## config.mk

```make
export PLATFORM = ihp-sg13g2
export DESIGN_NAME = spi_master_ctrl
export DESIGN_NICKNAME = d
export VERILOG_FILES = /design/src/rtl/spi_master_ctrl.sv
export SDC_FILE = /design/constraint.sdc
export NUM_CORES = 1
export LEC_CHECK = 0
export ABC_AREA = 1
export BUFFER_PORTS_ARGS = -buffer_cell sg13g2_buf_1
export CORE_MARGIN = 20
export CORE_UTILIZATION = 45
export DETAILED_ROUTE_END_ITERATION = 10
export GPL_TIMING_DRIVEN = 0
export PLACE_DENSITY = 0.66
export SYNTH_ARGS = -nofsm -noshare
export SYNTH_HDL_FRONTEND = slang
export SYNTH_SLANG_ARGS = --single-unit
```

## constraint.sdc

```tcl
create_clock -name clk -period 1.73 [get_ports clk]
set_input_delay 0.346 -clock clk [delete_from_list [all_inputs] [get_ports clk]]
set_output_delay 0.346 -clock clk [all_outputs]
set_load 0.005 [all_outputs]
```

## src/rtl/spi_master_ctrl.sv

```systemverilog
// spi_master_ctrl
// SPI master that frames a 10-bit host command onto MOSI under SS_n. Each
// frame is a read/write header bit followed by the command word, MSB first.
// For read-data commands (cmd_word[9:8] == 2'b11) it then waits READ_GAP
// cycles and captures an 8-bit reply from MISO, MSB first.
//
// Ports:
//   clk       in   system clock (the SPI shift clock is clk itself)
//   rst_n     in   asynchronous active-low reset
//   start     in   host request strobe, only honoured while busy = 0
//   cmd_word  in   [9:8] cmd (00 wr-addr, 01 wr-data, 10 rd-addr, 11 rd-data),
//                  [7:0] payload
//   busy      out  transaction in progress (SELECT .. END)
//   done      out  one-cycle pulse in the END cycle of every frame
//   rd_data   out  last byte captured from MISO, held between read-data frames
//   rd_valid  out  one-cycle pulse together with done, read-data frames only
//   SS_n      out  slave select, active low
//   MOSI      out  serial data to the slave
//   MISO      in   serial data from the slave
//
// Handshake: start is a level sampled on every rising edge while the FSM is
// in IDLE. The edge that sees start = 1 accepts cmd_word, and busy rises
// in the following cycle. There is no back-pressure and no queueing, so a
// start seen while busy is dropped. done and rd_valid act as single-cycle
// valid strobes with no ready.
//
// All outputs are flops. Their next values are decoded from the next state,
// so each output lines up with the state it describes.

module spi_master_ctrl #(
   parameter int   READ_GAP     = 2,
   parameter logic DEFAULT_MOSI = 1'b0
) (
   input  logic       clk,
   input  logic       rst_n,
   input  logic       start,
   input  logic [9:0] cmd_word,
   output logic       busy,
   output logic       done,
   output logic [7:0] rd_data,
   output logic       rd_valid,
   output logic       SS_n,
   output logic       MOSI,
   input  logic       MISO
);

   localparam logic [2:0] ST_IDLE   = 3'd0;
   localparam logic [2:0] ST_SELECT = 3'd1;
   localparam logic [2:0] ST_HEADER = 3'd2;
   localparam logic [2:0] ST_SHIFT  = 3'd3;
   localparam logic [2:0] ST_GAP    = 3'd4;
   localparam logic [2:0] ST_RECV   = 3'd5;
   localparam logic [2:0] ST_END    = 3'd6;

   localparam logic [3:0] GAP_LAST  = 4'(READ_GAP - 1);

   logic [2:0] state_q, state_d;
   logic [3:0] cnt_q, cnt_d;
   logic [9:0] shreg_q, shreg_d;
   logic       is_rd_q, is_rd_d;
   logic [7:0] rd_data_q, rd_data_d;
   logic       ss_n_q, ss_n_d;
   logic       mosi_q, mosi_d;
   logic       busy_q, busy_d;
   logic       done_q, done_d;
   logic       rd_valid_q, rd_valid_d;

   always_comb begin
      state_d   = state_q;
      cnt_d     = cnt_q;
      shreg_d   = shreg_q;
      is_rd_d   = is_rd_q;
      rd_data_d = rd_data_q;

      case (state_q)
         ST_IDLE: begin
            if (start) begin
               shreg_d = cmd_word;
               is_rd_d = (cmd_word[9:8] == 2'b11);
               cnt_d   = 4'd0;
               state_d = ST_SELECT;
            end
         end
         ST_SELECT: state_d = ST_HEADER;
         ST_HEADER: begin
            // The header is cmd_word[9] without consuming it. The first SHIFT
            // cycle sends bit 9 again, so the shift starts from here.
            shreg_d = {shreg_q[8:0], 1'b0};
            cnt_d   = 4'd0;
            state_d = ST_SHIFT;
         end
         ST_SHIFT: begin
            if (cnt_q == 4'd9) begin
               cnt_d   = 4'd0;
               state_d = is_rd_q ? ST_GAP : ST_END;
            end else begin
               shreg_d = {shreg_q[8:0], 1'b0};
               cnt_d   = cnt_q + 4'd1;
            end
         end
         ST_GAP: begin
            if (cnt_q == GAP_LAST) begin
               cnt_d   = 4'd0;
               state_d = ST_RECV;
            end else begin
               cnt_d = cnt_q + 4'd1;
            end
         end
         ST_RECV: begin
            // The shift register is reused to assemble the reply.
            shreg_d = {shreg_q[8:0], MISO};
            if (cnt_q == 4'd7) begin
               cnt_d     = 4'd0;
               rd_data_d = {shreg_q[6:0], MISO};
               state_d   = ST_END;
            end else begin
               cnt_d = cnt_q + 4'd1;
            end
         end
         ST_END:  state_d = ST_IDLE;
         default: state_d = ST_IDLE;
      endcase

      // Outputs are registered from the next state.
      ss_n_d     = !((state_d == ST_SELECT) || (state_d == ST_HEADER) ||
                     (state_d == ST_SHIFT)  || (state_d == ST_GAP)    ||
                     (state_d == ST_RECV));
      mosi_d     = ((state_d == ST_HEADER) || (state_d == ST_SHIFT)) ?
                   shreg_q[9] : DEFAULT_MOSI;
      busy_d     = (state_d != ST_IDLE);
      done_d     = (state_d == ST_END);
      rd_valid_d = (state_d == ST_END) && is_rd_q;
   end

   always_ff @(posedge clk or negedge rst_n) begin
      if (!rst_n) begin
         state_q    <= ST_IDLE;
         cnt_q      <= 4'd0;
         shreg_q    <= 10'd0;
         is_rd_q    <= 1'b0;
         rd_data_q  <= 8'h00;
         ss_n_q     <= 1'b1;
         mosi_q     <= DEFAULT_MOSI;
         busy_q     <= 1'b0;
         done_q     <= 1'b0;
         rd_valid_q <= 1'b0;
      end else begin
         state_q    <= state_d;
         cnt_q      <= cnt_d;
         shreg_q    <= shreg_d;
         is_rd_q    <= is_rd_d;
         rd_data_q  <= rd_data_d;
         ss_n_q     <= ss_n_d;
         mosi_q     <= mosi_d;
         busy_q     <= busy_d;
         done_q     <= done_d;
         rd_valid_q <= rd_valid_d;
      end
   end

   assign busy     = busy_q;
   assign done     = done_q;
   assign rd_data  = rd_data_q;
   assign rd_valid = rd_valid_q;
   assign SS_n     = ss_n_q;
   assign MOSI     = mosi_q;

endmodule

```

[Word level (Yosys, flattened, before mapping)]
Index checks and enable logic that the tools add are counted.
W data, S select, Z words.
Cells by class
  $add $sub $neg: 1
  equal/unequal tests: 17
  muxes and demuxes: 15
  reductions and logical operators: 15
Operators with widths (count)
  $pmux W10 S4: 1
  $mux W10: 2
  $pmux W4 S5: 1
  $pmux W3 S6: 1
  $mux W4: 4
  $eq A3 B3 Y1 const B: 5
  $eq A3 B2 Y1 const B: 4
  $mux W3: 4
  $eq A3 B1 Y1 const B: 2
  $reduce_and A2 Y1: 3
  $logic_or A1 B1 Y1: 5
  $reduce_bool A5 Y1: 1
  $add A4 B1 Y4 const B: 1
  $eq A4 B1 Y1 const B: 1
  $eq A4 B3 Y1 const B: 1
  $eq A4 B4 Y1 const B: 1
  $ne A2 B2 Y1 const B: 2
  $reduce_bool A4 Y1: 1
  $logic_not A3 Y1: 1
  $reduce_and A3 Y1: 1
  $reduce_bool A3 Y1: 1
  $eq A2 B2 Y1 const B: 1
  $mux W2: 1
  $logic_and A1 B1 Y1: 1
  2 further kinds: 2
Word-level totals
  flip-flop bits (word level): 31
  input port bits: 14
  logic and storage cells: 58

[Longest topological paths before layout]
Gate-level depths: netlist of the first run.
  depth in word-level cells: 9
  depth in mapped cells: 10
  gate-level depth less buffers: 10

[Worst setup path after synthesis of the first run]
OpenSTA, ideal clock, no wires.
  path type: input -> register
  start point: in start
  end point: reg shreg_q[1]
  arrival time: 0.797 ns
  path slack: 0.816 ns
  cell stages on the path: 7
  path through: nand3_1 > inv_1 > nor2_1 > nor2b_2 > buf_8 > nand2_1 > nand2_1
On the way
  longest elaborated chain between the ends: 2
Ends and longest elaborated chain
  start, declared: line 36  | input logic start,
  $ne A2 B2 Y1 (no line)
  $reduce_and A3 Y1 (no line)
  end signal, assigned: line 150  | shreg_q <= shreg_d;
  end, declared: line 59  | logic [9:0] shreg_q, shreg_d;
Every way passes these cells.
A chain may end at the register's enable or synchronous reset.

[Final worst setup path of the first run]
  start point: reg state_q[2]
  end point: reg shreg_q[8]
On the way
  longest elaborated chain between the ends: 3
Ends and longest elaborated chain
  start, declared: line 57  | logic [2:0] state_q, state_d;
  start signal, assigned: line 148  | state_q <= state_d;
  $eq A3 B3 Y1 (tied with other cells): line 75  | case (state_q)
  $reduce_bool A4 Y1 (no line) or $ne A2 B2 Y1 (tied branches)
  $reduce_and A3 Y1 (no line)
Several ways; a longest one is shown, not always the timed one.

==> results of run 1 <==
## where the power goes
part / internal [mW] / total [mW] / switching (mW)
Clock: 0.191 / 0.354 / 0.163
Sequential: 1.23 / 1.31 / 0.0787
Combinational: 0.253 / 0.587 / 0.334
## how the worst max path moves through the flow
stage	from	end	slack, ns
floorplan	start	shreg_q[1]	0.82
global placement	rst_n	busy	0.40
detailed placement	state_q[2]	shreg_q[8]	0.29
CTS	state_q[2]	shreg_q[8]	0.27
global route	state_q[2]	shreg_q[8]	0.16
finish	state_q[2]	shreg_q[8]	0.27
## per-layer routing
layer | vias to the layer above | wire length [um] | global-route usage
Metal2 | 546 | 2340 | 0.120
Metal4 | 0 | 83 | 0
Metal5 | - | 0 | 0
Metal1 | 693 | - | -
Metal3 | 11 | 2240 | 0.0857
## Yosys cell counts
master     n  area share
a21oi_1    1      0.0032
and2_1     1      0.0032
buf_16     1       0.016
buf_4      1      0.0050
buf_8      2       0.016
dfrbpq_1  31        0.53
inv_1     23       0.044
inv_2      3      0.0076
inv_4      1      0.0038
mux2_1     6       0.038
nand2_1   60        0.15
nand2_2    8       0.030
nand3_1    6       0.019
nand3b_1   2      0.0088
nor2_1    11       0.028
nor2_2     4       0.015
nor2b_1    1      0.0032
nor2b_2    1      0.0044
nor3_1     4       0.013
o21ai_1   17       0.054
xnor2_1    2       0.010
## cells in the final DEF, fill, tap and decap left out, drive strengths merged
cell and count:
buf 49, nand3b 2, nand3 6, a21oi 1
nand2 68, and2 1, dfrbpq 31, nor2b 2
inv 28, nor2 15, nor3 4, xnor2 2
mux2 6, o21ai 17
## flip-flops by register name, summed over array words and instances, names as in the netlist
name      flops
state_q       3
MOSI          1
busy          1
shreg_q      10
cnt_q         4
done          1
SS_n          1
is_rd_q       1
rd_valid      1
rd_data       8
## cells by family after synthesis
logic type | after synthesis | share of synthesized area
buffers and inverters | 31 | 0.0921
xor gates and xnor gates | 2 | 0.0101
AOI/OAI and AO/OA | 18 | 0.0567
and+or+nand+nor | 98 | 0.276
DFF | 31 | 0.528
muxes | 6 | 0.0378
## area by class of cell
cell class,instances,area [um2],share of cell area
Clock buffer,9,131,0.0399
Inverter,27,158,0.0482
Sequential cell,31,1520,0.464
Buffer,4,107,0.0327
Timing Repair Buffer,36,261,0.0798
Clock inverter,1,5.44,0.00166
Multi-Input combinational cell,124,1090,0.334
## stage by stage
step / setup slack [ns] / cell area (um2) / hold slack [ns] / instances
2_1_floorplan: 0.816 / 2880 / 0.260 / 186
3_3_place_gp: 0.397 / 3070 / 0.275 / 212
3_5_place_dp: 0.293 / 3140 / 0.274 / 222
4_1_cts: 0.271 / 3270 / 0.285 / 232
5_1_grt: 0.162 / 3270 / 0.307 / 232
6_report: 0.271 / 3270 / 0.282 / 232
==> summary.md, run 1 <==
| Metric | Value |
|---|---|
| Run status | finished, final reports clean |
| Hold Path Stages | 1 |
| Number of H-tree levels | 3 |
| Synthesis-to-layout area growth | 13.8% |
| Seq/Total Area, Yosys | 0.528 |
| Pins over their fanout limit | 0 |
| Clock root buffer master | buf_4 |
| Number of clock sinks | 31 |
| Effective utilization at floorplan | 0.478 |
| Critical path class | reg -> reg |
| R2r worst-path depth | 12 |
| Number of maximum-capacitance violations | 0 |
| Vias in the first global route | 1348 |
| Total congestion overflow | 0 |
| Ys Warns | 1 |
| Post CTS Setup Buffer Count | 0 |
| TritonCTS buffer count | 9 |
| Pins Over Slew Limit | 0 |
| Minimum setup slack among reg-to-reg paths | between 0.2 and 0.3 ns |
| Hold endpoint | MOSI |
| Share of layout cells above drive strength 1 | 0.129 |
| Net count of the mapped netlist | 200 |
| Classification of the worst-slack hold path | reg -> reg |
| Maximum VDD drop | 7.20 mV |
| Average via count per standard cell | 5.39 |
| Die outline area | 14400 um2 |
| # setup viols final | 0 |
| TritonCTS clock tree | built |
| Number of endpoints with negative hold slack in the final report | 0 |
| Required time at the worst-slack endpoint | around 1.8 ns |
| Number of optimization iterations in the first detailed-route pass | 4 |
| Stages on the worst setup path | 12 |
| Clock Skews | 0.00706 ns |
| Cell with the most instances on the worst path | nand2_2 |
| Total number of tap cells | 0 |
| Final min period | 1.46 ns |
| Crit path max fanout | 8 |
| Maximum number of pins on one net before global-route repair | 9 |
| Critical path buffer and inverter count | 5 |
| NumNets Final | 247 |
| Post-synthesis instance area | 2880 um2 |
| Clock transition at the registers of the reported paths | about 0.040 ns |
| Clock insertion delay at the later pin of the skew report | 0.22 ns |
| End of the worst register-to-register path | shreg_q[8] |
| Total global-route track usage | 0.0503 |
| Number of cells produced by synthesis | between 150 and 200 |
| Via count | 1250 |
| Flop and latch count out of synthesis | 31 |
| PnR Total Power | 2.25 mW |
| Cell leakage power | 184 nW |
| Worst stage delay on the critical path | 0.23 ns |
| Critical R2R Launch | state_q[2] |
| Standard cell with the maximum stage delay on the critical path | dfrbpq_1 |
| Number of gates resized after cts | 0 |
| Count of unresolved DRC violations after routing | 0 |
| Ports placed on the boundary | 27 |
| Final weighted congestion in routability-driven placement | 0.480 |
| Worst setup SP type | flip-flop |
| Total of fill cells in the finished design | about 360 |
| RSZ-0062 raised after global routing | false |
| Crit path DAT | ~1.6 ns |
| Critical path's top delay family | buffers and inverters |
| Initial antenna violation count | 0 |
| Count of cell types in the netlist | 21 |
| Port-buffer cells | 26 |
| Routed len/inst | 20.1 um |
| Clock buffer depth | 2 |
| Relative slew slack | 0.908 |
| CP endpoint kind | flip-flop |
| Rows | 20 |
| Iteration-0 DRC Markers | 37 |
| Fmax achieved | between 600 and 700 MHz |
| Wire length of the first global-routing pass | slightly below 8000 um |
| Final HPWL DP | 3630 um |
| Number of hold-repair buffers added at the cts stage | 0 |
| Share of the cycle needed by the critical path after routing | 0.844 |
| Chip Width | approximately 120 um |
| Die Y-Extent | 120 um |
| Ratio of total power to cell area | 686 nW/um2 |
| Post-Syn Area per Cell | between 15 and 20 um2 |
| Post-DRT Antenna Nets | 0 |
| Hold Crit Start | shreg_q[9] |
| Fin util | 0.544 |
| CP Cell Sequence | inv_4 -> nor2_2 -> nand2_2 -> nand2_2 -> buf_8 -> buf_1 -> buf_16 -> buf_1 -> nand2_2 -> o21ai_1 -> nand2_2 -> nand2_2 |
| Wire length reported by the detailed router | 4660 um |
| Slew @ Worst Pin | 0.232 ns |
| Std-Cell Core Area | approximately 6000 um2 |
| Setup TNS Final | 0 ns |
| Antenna cell count | 0 |
Note: power is estimated with default switching activity, not from simulation.
==> run 2: changes to the inputs <==
--- a/config.mk
+++ b/config.mk
@@ -5,7 +5,7 @@
 export SDC_FILE = /design/constraint.sdc
 export NUM_CORES = 1
 export LEC_CHECK = 0
-export ABC_AREA = 1
+export ABC_AREA = 0
 export BUFFER_PORTS_ARGS = -buffer_cell sg13g2_buf_1
 export CORE_MARGIN = 20
 export CORE_UTILIZATION = 45
==> constraint.sdc (replaced) <==
create_clock -name clk -period 1.51 [get_ports clk]
set_input_delay 0.302 -clock clk [delete_from_list [all_inputs] [get_ports clk]]
set_output_delay 0.302 -clock clk [all_outputs]
set_load 0.005 [all_outputs]
==> run 2 against run 1 <==
  * Fmax is 7.5% higher
  * Critical endpoint is now shreg_q[5]
  * Sequential power is 15% higher
  * Total power is 25% higher
  * Via count is 1.4% lower
  * Global-route usage is 0.18 points higher
  * Clock skew is 0.0022 ns lower
  * Non-clock buffer count is 3 higher
  * Routed wire length is 9.0% higher
  * Synthesized cell count is 23% lower
==> summary.md, run 2 <==
| Metric | Value |
|---|---|
| Run status | finished, final reports clean |
| Pins Over Slew Limit | 0 |
| Seq/Total Area, Yosys | 0.538 |
| Leading cell type in the layout, fill and taps excluded | buf_1 |
| Number of cells produced by synthesis | ~140 |
| Post-synthesis instance area | 2830 um2 |
| Number of optimization iterations in the first detailed-route pass | 4 |
| Worst stage delay on the critical path | ~0.22 ns |
| Critical path buffer and inverter count | 4 |
| Commonest cells after routing, fill and taps aside | buf_1, dfrbpq_1, mux2_1 |
| Chip Width | 119 um |
| Clock transition at the registers of the reported paths | 0.04 ns |
| Critical path class | reg -> reg |
| Slew @ Worst Pin | 0.322 ns |
| Fmax achieved | 737 MHz |
| Clock buffer depth | 2 |
| Number of gates resized after cts | 0 |
| RSZ-0062 raised after global routing | false |
| Share of the cycle needed by the critical path after routing | 0.899 |
| Pins over their fanout limit | 0 |
| Count of cell types in the netlist | 24 |
| Average via count per standard cell | 6.49 |
| Rows | 20 |
| Setup TNS Final | 0 ns |
| Hold Worst Slack | 0.297 ns |
| Post-DRT Antenna Nets | 0 |
| Final HPWL DP | 3830 um |
| Final min period | 1.36 ns |
| Critical R2R Launch | state_q[2] |
| TritonCTS buffer count | 9 |
| Standard cell with the maximum stage delay on the critical path | buf_1 |
| Synth top area cells | dfrbpq_1, mux2_1, o21ai_1 |
| Share of layout cells above drive strength 1 | 0.0737 |
| Antenna cell count | 0 |
| Final weighted congestion in routability-driven placement | between 0.4 and 0.5 |
| Flip-flop count of the largest register after layout | 10 |
| Cell with the most instances on the worst path | buf_1 |
| Net count of the mapped netlist | 157 |
| Crit path DAT | 1.46 ns |
| Required time at the worst-slack endpoint | 1.61 ns |
| Number of endpoints with negative hold slack in the final report | 0 |
| Wire length of the first global-routing pass | 7900 um |
| Minimum setup slack among reg-to-reg paths | 0.15 ns |
| Count of unresolved DRC violations after routing | 0 |
| Via count | 1233 |
| Start point of the critical path | state_q[2] |
| Number of clock sinks | 31 |
| Relative slew slack | 0.872 |
| Clock Skews | 0.00489 ns |
| Std-Cell Core Area | 5950 um2 |
| Crit path max fanout | 8 |
| Most numerous cell in the Yosys netlist | dfrbpq_1 |
| CP Cell Sequence | buf_2 -> buf_1 -> nor2b_1 -> o21ai_1 -> nand3_1 -> buf_4 -> buf_1 -> mux2_1 |
| Worst setup SP type | flip-flop |
| Ports placed on the boundary | 27 |
| TritonCTS clock tree | built |
| Iteration-0 DRC Markers | 119 |
| End of the worst register-to-register path | shreg_q[5] |
| Classification of the worst-slack hold path | in -> reg |
| Maximum VDD drop | roughly 7.4 mV |
| Routed len/inst | 26.7 um |
| Cell types with the highest counts after synthesis | dfrbpq_1, mux2_1, o21ai_1, nand2_1, nor2_1 |
| Number of maximum-capacitance violations | 0 |
| Register with the most flip-flops | shreg_q |
| Number of hold-repair buffers added at the cts stage | 0 |
| Synthesis-to-layout area growth | 14.3% |
| Port-buffer cells | 26 |
| Total global-route track usage | 0.0521 |
| Critical path's top delay family | buffers and inverters |
| Library cell with the largest summed area after synthesis | dfrbpq_1 |
| Initial antenna violation count | 0 |
| Die Y-Extent | 119 um |
| Number of H-tree levels | 3 |
| Post-Syn Area per Cell | 19.8 um2 |
| Wire length reported by the detailed router | 5080 um |
| Total congestion overflow | 0 |
| Ys Warns | 1 |
| Vias in the first global route | 1285 |
| Effective utilization at floorplan | 0.475 |
| Maximum number of pins on one net before global-route repair | 9 |
| Flop and latch count out of synthesis | 31 |
| Clock insertion delay at the later pin of the skew report | 0.22 ns |
| Total number of tap cells | 0 |
| Most used flip-flop cell after synthesis | dfrbpq_1 |
| Ratio of total power to cell area | 868 nW/um2 |
| Die outline area | 14200 um2 |
| # setup viols final | 0 |
| Hold Path Stages | 2 |
| CP endpoint kind | flip-flop |
| Stages on the worst setup path | 8 |
| Cell leakage power | 187 nW |
| Share of the synthesized area in the top cell type | 0.538 |
| Clock root buffer master | buf_4 |
| Last element of the critical path | shreg_q[5] |
| Post CTS Setup Buffer Count | 0 |
| NumNets Final | 205 |
| R2r worst-path depth | 8 |
[run 2: cell types whose count changed in the layout (fill, tap and decap cells not counted), moves of 5 or more]
cell | before | now
nand2b_1 | 0 | 5
nor2_1 | 11 | 6
nand2_1 | 60 | 9
nand2_2 | 8 | 0
inv_1 | 24 | 6
mux2_1 | 6 | 29
[run 2: stage by stage]
step	utilization	power (mW)	setup WS (ns)	cells	area, um2
after floorplan	-	2.18	0.508	143	2830
after global placement	0.506	2.33	0.239	169	3010
after detailed placement	0.520	2.39	0.161	180	3090
after CTS	0.543	2.82	0.132	190	3230
after global routing	0.543	2.93	0.0347	190	3230
final	0.543	2.80	0.152	190	3230
[run 2: routing by layer]
layer / vias to the layer above / wire (um) / global-route usage
Metal3: 45 / 2330 / 0.0826
Metal2: 555 / 2580 / 0.131
Metal5: - / 9 / 0
Metal1: 631 / - / -
Metal4: 2 / 154 / 0.00102
[run 2: worst min-delay path by stage]
stage	startpoint	endpoint
4_1_cts	MISO	rd_data[0]
5_1_grt	MISO	rd_data[0]
3_3_place_gp	rd_data[3]	rd_data[3]
6_report	MISO	rd_data[0]
3_5_place_dp	rd_data[3]	rd_data[3]
2_1_floorplan	is_rd_q	rd_valid
[run 2: final cells by class]
type	instances	area, um2
clock inverters	1	5.44
multi-input cells	101	1200
flip-flops and latches	31	1520
inverters	5	27.2
plain buffers	6	76.2
fillers	325	2720
clock buffers	9	131
repair buffers	37	269
[run 2: kinds of logic (layout without fill, tap and decap cells)]
kind of cell | Yosys count | in the layout | synth area share
flip-flops | 31 | 31 | 0.538
AND/OR/NAND/NOR | 46 | 46 | 0.145
AO/OA/AOI/OAI | 26 | 26 | 0.0950
multiplexers | 29 | 29 | 0.186
buffers and inverters | 11 | 58 | 0.0366
[run 2: report_power, final]
group          internal (mW)  total [mW]  switching [mW]
Sequential              1.40        1.51           0.105
Combinational          0.493       0.883           0.390
Clock                  0.219       0.413           0.194
